Note: the PDK is modified. The flow below ran on ASAP7 with modified .lib files, in which the cells' delays, pin capacitances and power were randomly rescaled. The results are therefore not those of the original ASAP7. The other PDK files (.lef, .gds, wire RC) are unchanged.

**src/rtl/imem_responder_pkg.sv**
```systemverilog
// imem_responder_pkg: shared state encoding and constants for the instruction-memory responder
package imem_responder_pkg;
  typedef enum logic [1:0] {
    IDLE = 2'd0,
    WAIT = 2'd1,
    RESP = 2'd2
  } state_e;
  localparam logic [31:0] NOP = 32'h0000_0013;
endpackage

```
**src/rtl/imem_responder_if.sv**
```systemverilog
// imem_responder_if: fetch request/response handshake between fetch stage and responder
interface imem_responder_if #(
  parameter int ADDR_W = 64,
  parameter int DATA_W = 32
);
  logic              req_valid;
  logic              req_ready;
  logic [ADDR_W-1:0] req_addr;
  logic              rsp_valid;
  logic              rsp_ready;
  logic [DATA_W-1:0] rsp_inst;
  logic              rsp_err;
  modport master (
    output req_valid, req_addr, rsp_ready,
    input  req_ready, rsp_valid, rsp_inst, rsp_err
  );
  modport slave (
    input  req_valid, req_addr, rsp_ready,
    output req_ready, rsp_valid, rsp_inst, rsp_err
  );
endinterface

```
**src/rtl/imem_word_array.sv**
```systemverilog
// imem_word_array: DEPTH x DATA_W store, one synchronous write port, one asynchronous read port
module imem_word_array #(
  parameter int DEPTH  = 64,
  parameter int DATA_W = 32,
  localparam int AW    = $clog2(DEPTH)
) (
  input  logic              clk,
  input  logic              we,
  input  logic [AW-1:0]     waddr,
  input  logic [DATA_W-1:0] wdata,
  input  logic [AW-1:0]     raddr,
  output logic [DATA_W-1:0] rdata
);
  logic [DATA_W-1:0] mem [DEPTH];
  always_ff @(posedge clk) begin
    if (we) mem[waddr] <= wdata;
  end
  assign rdata = mem[raddr];
endmodule

```
**src/rtl/imem_responder.sv**
```systemverilog
// imem_responder: single-outstanding fetch responder with fixed wait states and a program-load port
module imem_responder
  import imem_responder_pkg::*;
#(
  parameter int ADDR_W      = 64,
  parameter int DATA_W      = 32,
  parameter int DEPTH       = 64,
  parameter int WAIT_CYCLES = 2,
  localparam int AW         = $clog2(DEPTH)
) (
  input  logic              clk,
  input  logic              reset,
  imem_responder_if.slave   bus,
  input  logic              prog_we,
  input  logic [AW-1:0]     prog_addr,
  input  logic [DATA_W-1:0] prog_data,
  output logic [15:0]       served_cnt
);
  state_e            state_q, state_d;
  logic              rdy_en_q, rdy_en_d;
  logic [3:0]        cnt_q, cnt_d;
  logic [DATA_W-1:0] inst_q, inst_d, rd_data;
  logic              err_q, err_d;
  logic [15:0]       served_cnt_q, served_cnt_d;
  logic [ADDR_W-1:0] word_idx;
  logic              addr_err, accept, done;

  imem_word_array #(.DEPTH(DEPTH), .DATA_W(DATA_W)) u_mem (
    .clk   (clk),
    .we    (prog_we),
    .waddr (prog_addr),
    .wdata (prog_data),
    .raddr (word_idx[AW-1:0]),
    .rdata (rd_data)
  );

  assign word_idx       = bus.req_addr >> 2;
  assign addr_err       = |bus.req_addr[1:0] || word_idx >= ADDR_W'(DEPTH);
  assign accept         = bus.req_valid && bus.req_ready;
  assign done           = state_q == RESP && bus.rsp_ready;
  assign bus.req_ready  = state_q == IDLE && rdy_en_q;
  assign bus.rsp_valid  = state_q == RESP;
  assign bus.rsp_inst   = inst_q;
  assign bus.rsp_err    = err_q;
  assign served_cnt     = served_cnt_q;

  // Response word and error are frozen at accept so later program writes cannot disturb it.
  always_comb begin
    state_d      = state_q;
    cnt_d        = cnt_q;
    inst_d       = inst_q;
    err_d        = err_q;
    rdy_en_d     = 1'b1;
    served_cnt_d = served_cnt_q + 16'(done);
    if (accept) begin
      inst_d  = addr_err ? DATA_W'(NOP) : rd_data;
      err_d   = addr_err;
      cnt_d   = '0;
      state_d = WAIT_CYCLES == 0 ? RESP : WAIT;
    end
    if (state_q == WAIT) begin
      cnt_d   = cnt_q + 4'd1;
      state_d = cnt_q == 4'(WAIT_CYCLES - 1) ? RESP : WAIT;
    end
    if (done) state_d = IDLE;
  end

  always_ff @(posedge clk or negedge reset) begin
    if (!reset) begin
      state_q      <= IDLE;
      rdy_en_q     <= 1'b0;
      cnt_q        <= '0;
      inst_q       <= '0;
      err_q        <= 1'b0;
      served_cnt_q <= '0;
    end else begin
      state_q      <= state_d;
      rdy_en_q     <= rdy_en_d;
      cnt_q        <= cnt_d;
      inst_q       <= inst_d;
      err_q        <= err_d;
      served_cnt_q <= served_cnt_d;
    end
  end
endmodule

```
**src/flat_wrapper.sv**
```systemverilog
// flat-port wrapper written by rule: the top's interface ports become plain ports
module imem_responder_flat import imem_responder_pkg::*;
#(
  parameter int ADDR_W      = 64,
  parameter int DATA_W      = 32,
  parameter int DEPTH       = 64,
  parameter int WAIT_CYCLES = 2,
  localparam int AW         = $clog2(DEPTH)
)
  (clk, reset, prog_we, prog_addr, prog_data, served_cnt, bus_req_valid, bus_req_addr, bus_rsp_ready, bus_req_ready, bus_rsp_valid, bus_rsp_inst, bus_rsp_err);
  imem_responder_if #(.ADDR_W(ADDR_W), .DATA_W(DATA_W)) bus_i ();
  input  logic clk;
  input  logic reset;
  input  logic prog_we;
  input  logic [AW-1:0] prog_addr;
  input  logic [DATA_W-1:0] prog_data;
  output logic [15:0] served_cnt;
  input wire logic [$bits(bus_i.req_valid)-1:0] bus_req_valid;
  input wire logic [$bits(bus_i.req_addr)-1:0] bus_req_addr;
  input wire logic [$bits(bus_i.rsp_ready)-1:0] bus_rsp_ready;
  output wire logic [$bits(bus_i.req_ready)-1:0] bus_req_ready;
  output wire logic [$bits(bus_i.rsp_valid)-1:0] bus_rsp_valid;
  output wire logic [$bits(bus_i.rsp_inst)-1:0] bus_rsp_inst;
  output wire logic [$bits(bus_i.rsp_err)-1:0] bus_rsp_err;
  assign bus_i.req_valid = bus_req_valid;
  assign bus_i.req_addr = bus_req_addr;
  assign bus_i.rsp_ready = bus_rsp_ready;
  assign bus_req_ready = bus_i.req_ready;
  assign bus_rsp_valid = bus_i.rsp_valid;
  assign bus_rsp_inst = bus_i.rsp_inst;
  assign bus_rsp_err = bus_i.rsp_err;
  imem_responder #(.ADDR_W(ADDR_W), .DATA_W(DATA_W), .DEPTH(DEPTH), .WAIT_CYCLES(WAIT_CYCLES)) u_core (.clk(clk), .reset(reset), .bus(bus_i), .prog_we(prog_we), .prog_addr(prog_addr), .prog_data(prog_data), .served_cnt(served_cnt));
endmodule
```
**config.mk**
```make
export PLATFORM = asap7
export DESIGN_NAME = imem_responder_flat
export DESIGN_NICKNAME = d
export VERILOG_FILES = /design/src/rtl/imem_responder_pkg.sv /design/src/rtl/imem_responder_if.sv /design/src/rtl/imem_word_array.sv /design/src/rtl/imem_responder.sv /design/src/flat_wrapper.sv
export SDC_FILE = /design/constraint.sdc
export NUM_CORES = 2
export LEC_CHECK = 0
export BUFFER_PORTS_ARGS = -buffer_cell BUFx2_ASAP7_75t_R
export CAP_MARGIN = 0
export CORE_MARGIN = 1
export CORE_UTILIZATION = 45
export CORNER = TC
export DETAILED_ROUTE_END_ITERATION = 7
export MAX_ROUTING_LAYER = M5
export PLACE_DENSITY = 0.68
export SLEW_MARGIN = 20
export SYNTH_ARGS = -nofsm -noshare
export SYNTH_HDL_FRONTEND = slang
export SYNTH_SLANG_ARGS = --single-unit
export TC_NLDM_LIB_FILES = /design/modified/asap7sc7p5t_AO_RVT_TT_nldm_211120.lib /design/modified/asap7sc7p5t_INVBUF_RVT_TT_nldm_220122.lib /design/modified/asap7sc7p5t_OA_RVT_TT_nldm_211120.lib /design/modified/asap7sc7p5t_SIMPLE_RVT_TT_nldm_211120.lib /design/modified/asap7sc7p5t_SEQ_RVT_TT_nldm_220123.lib
```
**constraint.sdc**
```tcl
# times in ps, capacitances in fF
create_clock -name clk -period 435 [get_ports clk]
set_input_delay 21.75 -clock clk [delete_from_list [all_inputs] [get_ports clk]]
set_output_delay 21.75 -clock clk [all_outputs]
set_load 1 [all_outputs]
```
**asap7_excerpts/config.mk**
```make
# From asap7/config.mk (excerpt)
# The design's config.mk overrides what is set with ?=.
export DONT_USE_CELLS          = *x1p*_ASAP7* *xp*_ASAP7*
export DONT_USE_CELLS          += SDF* ICG*
export MIN_ROUTING_LAYER       ?= M2
export MIN_CLK_ROUTING_LAYER   ?= M4
export MAX_ROUTING_LAYER       ?= M7
```
**asap7_excerpts/tech.lef**
```lef
# From asap7/lef/asap7_tech_1x_201209.lef (excerpt)
LAYER M1
  TYPE ROUTING ;
  DIRECTION VERTICAL ;
  PITCH 0.036 ;
  WIDTH 0.018 ;
END M1
LAYER M2
  TYPE ROUTING ;
  DIRECTION HORIZONTAL ;
  WIDTH 0.018 ;
  PITCH 0.045 0.036 ;
END M2
LAYER M3
  TYPE ROUTING ;
  DIRECTION VERTICAL ;
  PITCH 0.036 ;
  WIDTH 0.018 ;
END M3
LAYER M4
  TYPE ROUTING ;
  DIRECTION HORIZONTAL ;
  PITCH 0.048 ;
  WIDTH 0.024 ;
END M4
LAYER M5
  TYPE ROUTING ;
  DIRECTION VERTICAL ;
  PITCH 0.048 ;
  WIDTH 0.024 ;
END M5
LAYER M6
  TYPE ROUTING ;
  DIRECTION HORIZONTAL ;
  PITCH 0.064 ;
  WIDTH 0.032 ;
END M6
LAYER M7
  TYPE ROUTING ;
  DIRECTION VERTICAL ;
  PITCH 0.064 ;
  WIDTH 0.032 ;
  TYPE ROUTING ;
  DIRECTION VERTICAL ;
END M7
# From asap7/lef/asap7sc7p5t_28_R_1x_220121a.lef (excerpt)
SITE asap7sc7p5t
  CLASS CORE ;
  SIZE 0.054 BY 0.270 ;
END asap7sc7p5t
```
**asap7_excerpts/setRC.tcl**
```tcl
# From asap7/setRC.tcl (excerpt)
# kohm/um and fF/um, for estimates until the routed wires are extracted.
set_layer_rc -layer M2 -resistance 4.62311E-02 -capacitance 1.84542E-01
set_layer_rc -layer M3 -resistance 3.63251E-02 -capacitance 1.53955E-01
set_layer_rc -layer M4 -resistance 2.03083E-02 -capacitance 1.89434E-01
set_layer_rc -layer M5 -resistance 1.93005E-02 -capacitance 1.71593E-01
set_layer_rc -layer M6 -resistance 1.18619E-02 -capacitance 1.76146E-01
set_layer_rc -layer M7 -resistance 1.25311E-02 -capacitance 1.47030E-01
set_wire_rc -signal -resistance 3.23151E-02 -capacitance 1.73323E-01
set_wire_rc -clock -resistance 5.13971E-02 -capacitance 1.44549E-01
```
**asap7_excerpts/modified/cells.lib**
```liberty
/* Modified .lib (not the original ASAP7 values) */
/* An excerpt, not the whole library; the values are the modified ones that the flow read. Cells:
   for some kinds of gate, the type with the most total area after synthesis. It also covers part of
   the worst setup path after layout. Delay tables are given for some arcs of that path, cut to the
   rows and columns near its slews and loads. Where several tables fit an arc's edges, the slowest
   sets its delay; tables that set no delay on this path are left out. Further tables are examples,
   with their first few index points only. Units and nominal conditions, the same in each file, are
   given once. Other cells, attributes and tables are omitted. */
/* /design/modified/asap7sc7p5t_AO_RVT_TT_nldm_211120.lib (modified) */
library (asap7sc7p5t_AO_RVT_TT_nldm_211120) {
  delay_model : table_lookup;
  capacitive_load_unit (1,ff);
  leakage_power_unit : "1pW";
  time_unit : "1ps";
  voltage_unit : "1V";
  nom_voltage : 0.7;
  lu_table_template (delay_template_7x7_x1) {
    variable_1 : input_net_transition;
    variable_2 : total_output_net_capacitance;
  }
  power_lut_template (power_template_7x7_x1) {
    variable_1 : input_transition_time;
    variable_2 : total_output_net_capacitance;
  }
  cell (AO21x1_ASAP7_75t_R) {
    area : 0.08748;
    leakage_power () {
      value : 182;
    }
    pin (Y) {
      direction : output;
      function : "(A1 * A2) + (B)";
      timing () {
        related_pin : "A1";
        timing_sense : positive_unate;
        timing_type : combinational;
        cell_rise (delay_template_7x7_x1) {
          index_1 ("5, 10, 20");
          index_2 ("0.72, 1.44");
          values ( \
            "11.2751, 13.4881", \
            "12.0243, 14.2362", \
            "13.4005, 15.6148" \
          );
        }
      }
      internal_power () {
        related_pin : "B";
        when : "(!A1 * !A2)";
        rise_power (power_template_7x7_x1) {
          index_1 ("5, 10");
          index_2 ("0.72, 1.44");
          values ( \
            "0.143522, 0.149279", \
            "0.137615, 0.143047" \
          );
        }
      }
    }
    pin (A1) {
      direction : input;
      capacitance : 0.617188;
      rise_capacitance : 0.617188;
      fall_capacitance : 0.607702;
    }
    pin (A2) {
      direction : input;
      capacitance : 0.632722;
      rise_capacitance : 0.632722;
      fall_capacitance : 0.632267;
    }
    pin (B) {
      direction : input;
      capacitance : 0.633518;
      rise_capacitance : 0.626606;
      fall_capacitance : 0.633518;
    }
  }
}
/* /design/modified/asap7sc7p5t_INVBUF_RVT_TT_nldm_220122.lib (modified) */
library (asap7sc7p5t_INVBUF_RVT_TT_nldm_211120) {
  lu_table_template (delay_template_7x7_x1) {
    variable_1 : input_net_transition;
    variable_2 : total_output_net_capacitance;
  }
  cell (BUFx2_ASAP7_75t_R) {
    area : 0.0729;
    leakage_power () {
      value : 144.612;
    }
    pin (Y) {
      direction : output;
      function : "A";
      timing () {
        related_pin : "A";
        timing_sense : positive_unate;
        timing_type : combinational;
        cell_rise (delay_template_7x7_x1) {
          index_1 ("5, 10, 20");
          index_2 ("1.44, 2.88");
          values ( \
            "16.7963, 20.0848", \
            "18.5594, 21.7788", \
            "21.7635, 25.0047" \
          );
        }
      }
    }
    pin (A) {
      direction : input;
      capacitance : 0.475508;
      rise_capacitance : 0.475508;
      fall_capacitance : 0.475465;
    }
  }
  cell (INVx1_ASAP7_75t_R) {
    area : 0.04374;
    leakage_power () {
      value : 48.0893;
    }
    pin (Y) {
      direction : output;
      function : "!A";
    }
    pin (A) {
      direction : input;
      capacitance : 0.60133;
      rise_capacitance : 0.60133;
      fall_capacitance : 0.601058;
    }
  }
  cell (INVx2_ASAP7_75t_R) {
    area : 0.05832;
    pin (Y) {
      direction : output;
      function : "!A";
      timing () {
        related_pin : "A";
        timing_sense : negative_unate;
        timing_type : combinational;
        cell_fall (delay_template_7x7_x1) {
          index_1 ("40, 80, 160");
          index_2 ("1.44, 2.88, 5.76");
          values ( \
            "8.56786, 11.7468, 16.4774", \
            "11.1788, 15.5761, 22.1955", \
            "14.4112, 20.4934, 29.5175" \
          );
        }
      }
    }
    pin (A) {
      direction : input;
      capacitance : 1.15703;
      rise_capacitance : 1.15703;
      fall_capacitance : 1.15586;
    }
  }
}
/* /design/modified/asap7sc7p5t_OA_RVT_TT_nldm_211120.lib (modified) */
library (asap7sc7p5t_OA_RVT_TT_nldm_211120) {
  lu_table_template (delay_template_7x7_x1) {
    variable_1 : input_net_transition;
    variable_2 : total_output_net_capacitance;
  }
  cell (OA211x2_ASAP7_75t_R) {
    area : 0.11664;
    leakage_power () {
      value : 191.72;
    }
    pin (Y) {
      direction : output;
      function : "(A1 * B * C) + (A2 * B * C)";
      timing () {
        related_pin : "A1";
        timing_sense : positive_unate;
        timing_type : combinational;
        cell_rise (delay_template_7x7_x1) {
          index_1 ("5, 10");
          index_2 ("1.44, 2.88");
          values ( \
            "29.9566, 34.724", \
            "31.5611, 36.3345" \
          );
        }
      }
    }
    pin (A1) {
      direction : input;
      capacitance : 0.405116;
      rise_capacitance : 0.400992;
      fall_capacitance : 0.405116;
    }
    pin (A2) {
      direction : input;
      capacitance : 0.429034;
      rise_capacitance : 0.42882;
      fall_capacitance : 0.429034;
    }
    pin (B) {
      direction : input;
      capacitance : 0.326864;
      rise_capacitance : 0.326864;
      fall_capacitance : 0.321666;
    }
    pin (C) {
      direction : input;
      capacitance : 0.335697;
      rise_capacitance : 0.335697;
      fall_capacitance : 0.32856;
    }
  }
}
/* /design/modified/asap7sc7p5t_SIMPLE_RVT_TT_nldm_211120.lib (modified) */
library (asap7sc7p5t_SIMPLE_RVT_TT_nldm_211120) {
  lu_table_template (delay_template_7x7_x1) {
    variable_1 : input_net_transition;
    variable_2 : total_output_net_capacitance;
  }
  power_lut_template (power_template_7x7_x1) {
    variable_1 : input_transition_time;
    variable_2 : total_output_net_capacitance;
  }
  cell (AND2x2_ASAP7_75t_R) {
    area : 0.08748;
    leakage_power () {
      value : 154.28;
    }
    pin (Y) {
      direction : output;
      function : "(A * B)";
      timing () {
        related_pin : "A";
        timing_sense : positive_unate;
        timing_type : combinational;
        cell_rise (delay_template_7x7_x1) {
          index_1 ("5, 10, 20");
          index_2 ("1.44, 2.88, 5.76");
          values ( \
            "20.7989, 24.6342, 31.2977", \
            "22.0954, 25.9191, 32.6082", \
            "24.5663, 28.3835, 35.0556" \
          );
        }
      }
    }
    pin (A) {
      direction : input;
      capacitance : 0.575158;
      rise_capacitance : 0.575158;
      fall_capacitance : 0.559423;
    }
    pin (B) {
      direction : input;
      capacitance : 0.626323;
      rise_capacitance : 0.62597;
      fall_capacitance : 0.626323;
    }
  }
  cell (NAND2x1_ASAP7_75t_R) {
    area : 0.08748;
    leakage_power () {
      value : 135.029;
    }
    pin (Y) {
      direction : output;
      function : "(!A) + (!B)";
      timing () {
        related_pin : "A";
        timing_sense : negative_unate;
        timing_type : combinational;
        cell_rise (delay_template_7x7_x1) {
          index_1 ("5, 10");
          index_2 ("0.72, 1.44, 2.88");
          values ( \
            "10.1696, 13.0745, 18.7403", \
            "11.8506, 14.8509, 20.4979" \
          );
        }
      }
    }
    pin (A) {
      direction : input;
      capacitance : 0.960478;
      rise_capacitance : 0.960478;
      fall_capacitance : 0.925352;
    }
    pin (B) {
      direction : input;
      capacitance : 0.960621;
      rise_capacitance : 0.959178;
      fall_capacitance : 0.960621;
    }
  }
  cell (NOR2x1_ASAP7_75t_R) {
    area : 0.08748;
    leakage_power () {
      value : 78.7803;
    }
    pin (Y) {
      direction : output;
      function : "(!A * !B)";
      timing () {
        related_pin : "B";
        timing_sense : negative_unate;
        timing_type : combinational;
        cell_rise (delay_template_7x7_x1) {
          index_1 ("10, 20, 40");
          index_2 ("0.72, 1.44, 2.88");
          values ( \
            "10.3934, 13.6205, 19.6585", \
            "13.1374, 16.933, 23.1366", \
            "16.7729, 21.8429, 29.8108" \
          );
        }
      }
      internal_power () {
        related_pin : "B";
        rise_power (power_template_7x7_x1) {
          index_1 ("5, 10, 20");
          index_2 ("0.72, 1.44, 2.88");
          values ( \
            "0.317033, 0.323246, 0.327711", \
            "0.306981, 0.316542, 0.319194", \
            "0.30008, 0.305174, 0.310835" \
          );
        }
      }
    }
    pin (A) {
      direction : input;
      capacitance : 1.13154;
      rise_capacitance : 1.08903;
      fall_capacitance : 1.13154;
    }
    pin (B) {
      direction : input;
      capacitance : 1.14941;
      rise_capacitance : 1.14941;
      fall_capacitance : 1.14662;
    }
  }
  cell (OR3x1_ASAP7_75t_R) {
    area : 0.08748;
    leakage_power () {
      value : 76.0656;
    }
    pin (Y) {
      direction : output;
      function : "(A) + (B) + (C)";
      timing () {
        related_pin : "B";
        timing_sense : positive_unate;
        timing_type : combinational;
        cell_fall (delay_template_7x7_x1) {
          index_1 ("10, 20");
          index_2 ("0.72, 1.44, 2.88");
          values ( \
            "31.7134, 35.6934, 42.2843", \
            "34.3724, 38.3541, 44.9412" \
          );
        }
      }
    }
    pin (A) {
      direction : input;
      capacitance : 0.66249;
      rise_capacitance : 0.66249;
      fall_capacitance : 0.660141;
    }
    pin (B) {
      direction : input;
      capacitance : 0.619429;
      rise_capacitance : 0.606752;
      fall_capacitance : 0.619429;
    }
    pin (C) {
      direction : input;
      capacitance : 0.61975;
      rise_capacitance : 0.60589;
      fall_capacitance : 0.61975;
    }
  }
  cell (OR5x1_ASAP7_75t_R) {
    area : 0.11664;
    pin (Y) {
      direction : output;
      function : "(A) + (B) + (C) + (D) + (E)";
      timing () {
        related_pin : "E";
        timing_sense : positive_unate;
        timing_type : combinational;
        cell_fall (delay_template_7x7_x1) {
          index_1 ("20, 40, 80");
          index_2 ("0.72, 1.44, 2.88, 5.76");
          values ( \
            "53.7404, 58.7644, 66.8451, 80.0089", \
            "57.3264, 62.3656, 70.4348, 83.597", \
            "62.7068, 67.8392, 76.0211, 89.3044" \
          );
        }
      }
    }
    pin (A) {
      direction : input;
      capacitance : 0.57866;
      rise_capacitance : 0.57866;
      fall_capacitance : 0.577133;
    }
    pin (B) {
      direction : input;
      capacitance : 0.526027;
      rise_capacitance : 0.513135;
      fall_capacitance : 0.526027;
    }
    pin (C) {
      direction : input;
      capacitance : 0.524167;
      rise_capacitance : 0.510905;
      fall_capacitance : 0.524167;
    }
    pin (D) {
      direction : input;
      capacitance : 0.524872;
      rise_capacitance : 0.511886;
      fall_capacitance : 0.524872;
    }
    pin (E) {
      direction : input;
      capacitance : 0.566657;
      rise_capacitance : 0.55273;
      fall_capacitance : 0.566657;
    }
  }
  cell (TIEHIx1_ASAP7_75t_R) {
    area : 0.04374;
    leakage_power () {
      value : 1.15742;
    }
    pin (H) {
      direction : output;
      function : "1";
    }
  }
  cell (XNOR2x1_ASAP7_75t_R) {
    area : 0.17496;
    pin (Y) {
      direction : output;
      function : "(A * B) + (!A * !B)";
      timing () {
        related_pin : "B";
        timing_sense : positive_unate;
        timing_type : combinational;
        when : "A";
        cell_rise (delay_template_7x7_x1) {
          index_1 ("20, 40");
          index_2 ("0.72, 1.44");
          values ( \
            "21.2308, 23.1175", \
            "24.7023, 26.6717" \
          );
        }
      }
    }
    pin (A) {
      direction : input;
      capacitance : 1.86906;
      rise_capacitance : 1.82822;
      fall_capacitance : 1.86906;
    }
    pin (B) {
      direction : input;
      capacitance : 1.86511;
      rise_capacitance : 1.85169;
      fall_capacitance : 1.86511;
    }
  }
  cell (XNOR2x2_ASAP7_75t_R) {
    area : 0.16038;
    leakage_power () {
      value : 241.268;
    }
    pin (Y) {
      direction : output;
      function : "(A * B) + (!A * !B)";
    }
    pin (A) {
      direction : input;
      capacitance : 1.19637;
      rise_capacitance : 1.19112;
      fall_capacitance : 1.19637;
    }
    pin (B) {
      direction : input;
      capacitance : 1.15663;
      rise_capacitance : 1.15663;
      fall_capacitance : 1.028;
    }
  }
}
/* /design/modified/asap7sc7p5t_SEQ_RVT_TT_nldm_220123.lib (modified) */
library (asap7sc7p5t_SEQ_RVT_TT_nldm_220123) {
  lu_table_template (delay_template_7x7) {
    variable_1 : input_net_transition;
    variable_2 : total_output_net_capacitance;
  }
  power_lut_template (passive_power_template_7x1) {
    variable_1 : input_transition_time;
  }
  cell (DFFASRHQNx1_ASAP7_75t_R) {
    area : 0.37908;
    pin (QN) {
      direction : output;
      function : "IQN";
      timing () {
        related_pin : "CLK";
        timing_sense : non_unate;
        timing_type : rising_edge;
        cell_rise (delay_template_7x7) {
          index_1 ("5, 10, 20, 40");
          index_2 ("1.44, 2.88, 5.76");
          values ( \
            "54.7784, 63.0516, 76.7354", \
            "56.4497, 64.7285, 78.4132", \
            "59.7213, 67.9911, 81.6711", \
            "65.1176, 73.398, 87.0818" \
          );
        }
      }
    }
    pin (CLK) {
      direction : input;
      capacitance : 0.481415;
      rise_capacitance : 0.481415;
      fall_capacitance : 0.47954;
    }
    pin (D) {
      direction : input;
      capacitance : 0.584146;
      rise_capacitance : 0.584146;
      fall_capacitance : 0.581105;
    }
    pin (RESETN) {
      direction : input;
      capacitance : 0.769382;
      rise_capacitance : 0.769382;
      fall_capacitance : 0.766817;
    }
    pin (SETN) {
      direction : input;
      capacitance : 1.12263;
      rise_capacitance : 1.12033;
      fall_capacitance : 1.12263;
    }
    ff (IQN,IQNN) {
      clear : "!SETN";
      clocked_on : "CLK";
      next_state : "!D";
      preset : "!RESETN";
    }
  }
  cell (DFFHQNx1_ASAP7_75t_R) {
    area : 0.2916;
    leakage_power () {
      value : 238.926;
    }
    pin (QN) {
      direction : output;
      function : "IQN";
    }
    pin (CLK) {
      direction : input;
      capacitance : 0.493725;
      rise_capacitance : 0.493446;
      fall_capacitance : 0.493725;
      internal_power () {
        when : "(!D * !QN)";
        fall_power (passive_power_template_7x1) {
          index_1 ("5, 10, 20");
          values ( \
            "0.671389, 0.667374, 0.660472" \
          );
        }
      }
    }
    pin (D) {
      direction : input;
      capacitance : 0.581175;
      rise_capacitance : 0.581175;
      fall_capacitance : 0.577934;
    }
    ff (IQN,IQNN) {
      clocked_on : "CLK";
      next_state : "!D";
    }
  }
}
```
(results with the modified .lib)
# [The excerpt's cells in the synthesized netlist]
[synth_cell_usage] cell="DFFHQNx1" count=2048 total_area_um2=597.197
[synth_cell_usage] cell="AO21x1" count=2726 total_area_um2=238.470
[synth_cell_usage] cell="NOR2x1" count=2065 total_area_um2=180.646
[synth_cell_usage] cell="BUFx2" count=1033 total_area_um2=75.306
[synth_cell_usage] cell="AND2x2" count=641 total_area_um2=56.075
[synth_cell_usage] cell="OA211x2" count=445 total_area_um2=51.905
[synth_cell_usage] cell="NAND2x1" count=442 total_area_um2=38.666
[synth_cell_usage] cell="DFFASRHQNx1" count=56 total_area_um2=21.228
[synth_cell_usage] cell="INVx1" count=439 total_area_um2=19.202
[synth_cell_usage] cell="OR3x1" count=165 total_area_um2=14.434
[synth_cell_usage] cell="XNOR2x2" count=12 total_area_um2=1.925
[synth_cell_usage] cell="OR5x1" count=12 total_area_um2=1.400
[synth_cell_usage] cell="XNOR2x1" count=1 total_area_um2=0.175
[synth_cell_usage] cell="INVx2" count=1 total_area_um2=0.058
[synth_cell_usage] cell="TIEHIx1" count=1 total_area_um2=0.044
[synth_cell_usage] cell="types not in the excerpt (23)" count=793 total_area_um2=99.683
[synth_cell_usage] cell="total" count=10880 total_area_um2=1396.414

# [Slew, load and delay along the final worst setup path]
# With extracted wires. A load is pins plus wire; the timer also models wire resistance, so a delay can differ from the table's value at that load.
[layout_path_start] path_type="register to register" launch_clk_at_ps=103.2
[layout_arcs] cell="DFFASRHQNx1" pins="CLK->QN" edge_in_out="rise->rise" input_wire_delay_ps=0.0 in_slew_ps=14.8 fanout=4 load_cap_fF=4.35 cell_delay_ps=73.1
[layout_arcs] cell="INVx2" pins="A->Y" edge_in_out="rise->fall" input_wire_delay_ps=0.3 in_slew_ps=51.8 fanout=4 load_cap_fF=3.10 cell_delay_ps=13.1
[layout_arcs] cell="OR3x1" pins="B->Y" edge_in_out="fall->fall" input_wire_delay_ps=0.4 in_slew_ps=15.5 fanout=2 load_cap_fF=1.59 cell_delay_ps=37.7
[layout_arcs] cell="OR5x1" pins="E->Y" edge_in_out="fall->fall" input_wire_delay_ps=0.2 in_slew_ps=20.9 fanout=4 load_cap_fF=3.53 cell_delay_ps=69.8
[layout_arcs] cell="OR5x1" pins="E->Y" edge_in_out="fall->fall" input_wire_delay_ps=0.3 in_slew_ps=41.1 fanout=2 load_cap_fF=1.66 cell_delay_ps=63.7
[layout_arcs] cell="OR5x1" pins="E->Y" edge_in_out="fall->fall" input_wire_delay_ps=0.2 in_slew_ps=26.1 fanout=2 load_cap_fF=2.48 cell_delay_ps=65.6
[layout_arcs] cell="NOR2x1" pins="B->Y" edge_in_out="fall->rise" input_wire_delay_ps=0.2 in_slew_ps=33.0 fanout=1 load_cap_fF=1.99 cell_delay_ps=22.9
[layout_arcs] cell="XNOR2x1" pins="B->Y" edge_in_out="rise->rise" input_wire_delay_ps=0.1 in_slew_ps=29.2 fanout=1 load_cap_fF=0.97 cell_delay_ps=23.5
[layout_path_end] arrival_time_ps=474.5 required_time_ps=515.4 setup_slack_ps=40.9

(results with the modified .lib)
==> impl_metrics.csv <==
group,metric,value,unit
route,vias,96800,
die,die_w,57.7,um
logic_synthesis,synthArstFlopShare,2.66,%
worst_setup_path,cp.arrival,475,ps
route,drt.antenna.violating_nets,0,
die,num_rows,206,
placement,hpwl,22500,um
sta,fin_tns_setup,0,ps
cts,path_clk_slew,16,ps
layout,antenna_cells,0,
die,num_io_pins,158,
cts,cts-root-buf,"BUFx16f",
sta,finalSetupViolations,0,
pwr,p_leak,1400,nW
sta,hold_ws,19.2,ps
layout,layout-drive-gt1-share,21.8,%
sta,worstMarginPinSlew,248,ps
layout,final.fill_count,14600,
route,drc,0,
sta,min_period_over_period,90.6,%
logic_synthesis,avgSynthCellArea,0.128,um^2
global_route,grt_pass1_vias,84600,
pwr,power_density,13300,nW/um^2
logic_synthesis,synth-compound-area-share,26.6,%
worst_setup_path,path_common_cell,"OR5x1",
layout,fin_nets,10900,
sta,fin_crit,394,ps
logic_synthesis,ys_warn_count,1,
worst_setup_path,crit_path_max_incr_delay,73,ps
logic_synthesis,synth_comb_area_leader,"compound AO/OA/AOI/OAI gates",
route,drtIter0Drc,2544,
sta,fmax,2540,MHz
logic_synthesis,netlist_area,1400,um^2
cts,cts-resized-gates,0,
job,maxCapViolations,0,
worst_setup_path,worst_setup_path_end_kind,"flop",
logic_synthesis,ys_seq_area_share,44.3,%
worst_setup_path,worstSetupPathType,"reg -> reg",
sta,final_max_slew_viol_count,0,
global_route,grt_max_degree,70,
route,via_per_inst,8.42,
logic_synthesis,synth_xor_xnor_area_share,0.150,%
worst_setup_path,critPathMaxFanout,4,
logic_synthesis,synth_ff_type,"DFFHQNx1",
worst_hold_path,hold_path.class,"in -> reg",
sta,rsz0062_at_grt,"false",
worst_setup_path,start_kind,"flop",
logic_synthesis,synthCells,10900,
worst_setup_path,critical_path.top_delay_family,"simple AND/OR/NAND/NOR gates",
sta,hold_violations,0,
placement,port_buffers,157,
die,die_h,57.7,um
cts,cts_buffers,119,
run_status,status,"finished clean",
worst_setup_path,critPathBufInv,1,
logic_synthesis,synth_cell_types,38,
cts,worstSkewPairLatency,118,ps
die,core-area,3100,um^2
cts,max-clock-path-buffers,3,
route,drt_pass1_iterations,5,
sta,maxSlewHeadroom,22.5,%
global_route,grt.total_usage,16.1,%
sta,fin_skew,21.4,ps
global_route,gr-total-overflow,0,
global_route,grt_pass1_wl,51600,um
die,start_util,45.1,%
worst_setup_path,path_cells,"INVx2 > OR3x1 > OR5x1 > OR5x1 > OR5x1 > NOR2x1 > XNOR2x1",
layout,area_growth_syn_to_layout,6.00,%
route,finalWirelength,35800,um
logic_synthesis,ys_ff_latch,2104,
logic_synthesis,synthAdderAreaFrac,0,%
cts,cts_max_level,3,
cts,cts_tree,"done",
die,dieArea,3330,um^2
placement,place_congestion,0.637,
route,wl_per_cell,3.12,um
cts,clock-sinks,2104,
worst_setup_path,cp.required,515,ps
logic_synthesis,synth_simple_gate_area_share,21.9,%
worst_setup_path,slowest_stage,"DFFASRHQNx1",
pwr,ir_worst_vdd,6.23,mV
==> cell usage in the layout (no fill, tap or decap), types with 30 or more instances in the layout <==
master,n
AND2x2,641
AND3x1,42
AO21x1,2726
AO221x1,55
AO22x1,30
AO32x1,34
AOI211x1,37
AOI21x1,38
AOI221x1,77
BUFx2,339
BUFx24,120
BUFx3,256
BUFx6f,233
DFFASRHQNx1,56
DFFHQNx1,2048
INVx1,435
NAND2x1,442
NOR2x1,2065
OA211x2,445
OA21x2,122
OAI21x1,101
OR2x2,65
OR3x1,165
TIEHIx1,57
==> Yosys cell counts (all sizes together) (56+ instances only) <==
cell type | number | area (um^2)
OR2 | 65 | 5.69
OAI21 | 101 | 11.8
OA21 | 122 | 12.5
NOR2 | 2065 | 181
DFFASRHQN | 56 | 21.2
NAND2 | 442 | 38.7
OR3 | 165 | 14.4
AOI221 | 77 | 15.7
DFFHQN | 2048 | 597
INV | 440 | 19.3
OA211 | 445 | 51.9
AO21 | 2726 | 238
AND2 | 641 | 56.1
BUF | 1082 | 79.6
==> power by group <==
part	total [mW]	internal [mW]	switching, mW
clock	5.54	3.45	2.08
combinational	4.33	2.80	1.52
sequential	9.78	8.86	0.917
total	19.6	15.1	4.52
==> flip-flops by register name, indices dropped and copies added (netlist names) <==
name,count
u_core.state_q,2
u_core.rdy_en_q,1
u_core.served_cnt,16
u_core.cnt_q,4
u_core.bus.rsp_err,1
u_core.u_mem.mem,2048
u_core.bus.rsp_inst,32
==> worst register-to-register path: stages (launching register included) <==
cell and delay [ps]:
DFFASRHQNx1 73, INVx2 13, OR3x1 38, OR5x1 70
OR5x1 64, OR5x1 66, NOR2x1 23, XNOR2x1 24
==> final cells by class <==
cell class	instances	area [um^2]	share of cell area, %
clock buffers	187	62.1	4.19
clock inverters	31	3.47	0.234
inverters	440	19.4	1.31
multi-input cells	7253	679	45.9
flip-flops and latches	2104	618	41.8
well taps	620	18.1	1.22
tie cells	57	2.49	0.168
repair buffers	800	77.2	5.22
==> kinds of logic (layout without fill, tap and decap cells) <==
kind of cell	after synthesis	after routing
AOI/OAI and AO/OA	3759	3759
buffers and inverters	1522	1458
other	1	57
xor gates and xnor gates	13	13
DFF	2104	2104
and+or+nand+nor	3481	3481
==> what timing repair did <==
| item | in CTS | in global routing |
|---|---|---|
| hold endpoints to repair | 1324 | 0 |
| hold buffers | 183 | 0 |
| setup buffers | 0 | 0 |
==> stage by stage <==
stage | total power [mW] | cell area (um^2) | util, % | setup WS [ps] | cells
6_report | 19.6 | 1480 | 47.8 | 40.9 | 11500
5_1_grt | 20.0 | 1480 | 47.8 | 34.3 | 11500
4_1_cts | 19.6 | 1480 | 47.8 | 39.8 | 11500
3_5_place_dp | 14.2 | 1400 | 45.3 | 41.8 | 11100
3_3_place_gp | 14.2 | 1400 | 45.3 | 42.0 | 11100
2_1_floorplan | 13.8 | 1400 | - | 29.6 | 10900
==> final timing paths <==
check | startpoint | end | slack, ps | cells past startpoint
min | prog_data[13] | u_core.u_mem.mem[6][13] | 19 | 6
max reg2reg | u_core.state_q[0] | u_core.served_cnt[15] | 41 | 7
min reg2reg | u_core.u_mem.mem[6][10] | u_core.u_mem.mem[6][10] | 53 | 2
max | u_core.state_q[0] | u_core.served_cnt[15] | 41 | 7
min in group asynchronous | reset | u_core.bus.rsp_inst[6] | 27 | 7
max in group asynchronous | reset | u_core.bus.rsp_inst[16] | 309 | 8
==> layer usage <==
layer	wire length [um]	global-route usage, %
M7	0	-
M6	0	-
M5	641	1.68
M4	4460	3.15
M3	17100	25.3
M2	13600	30.0
(Power assumes the default switching activity.)
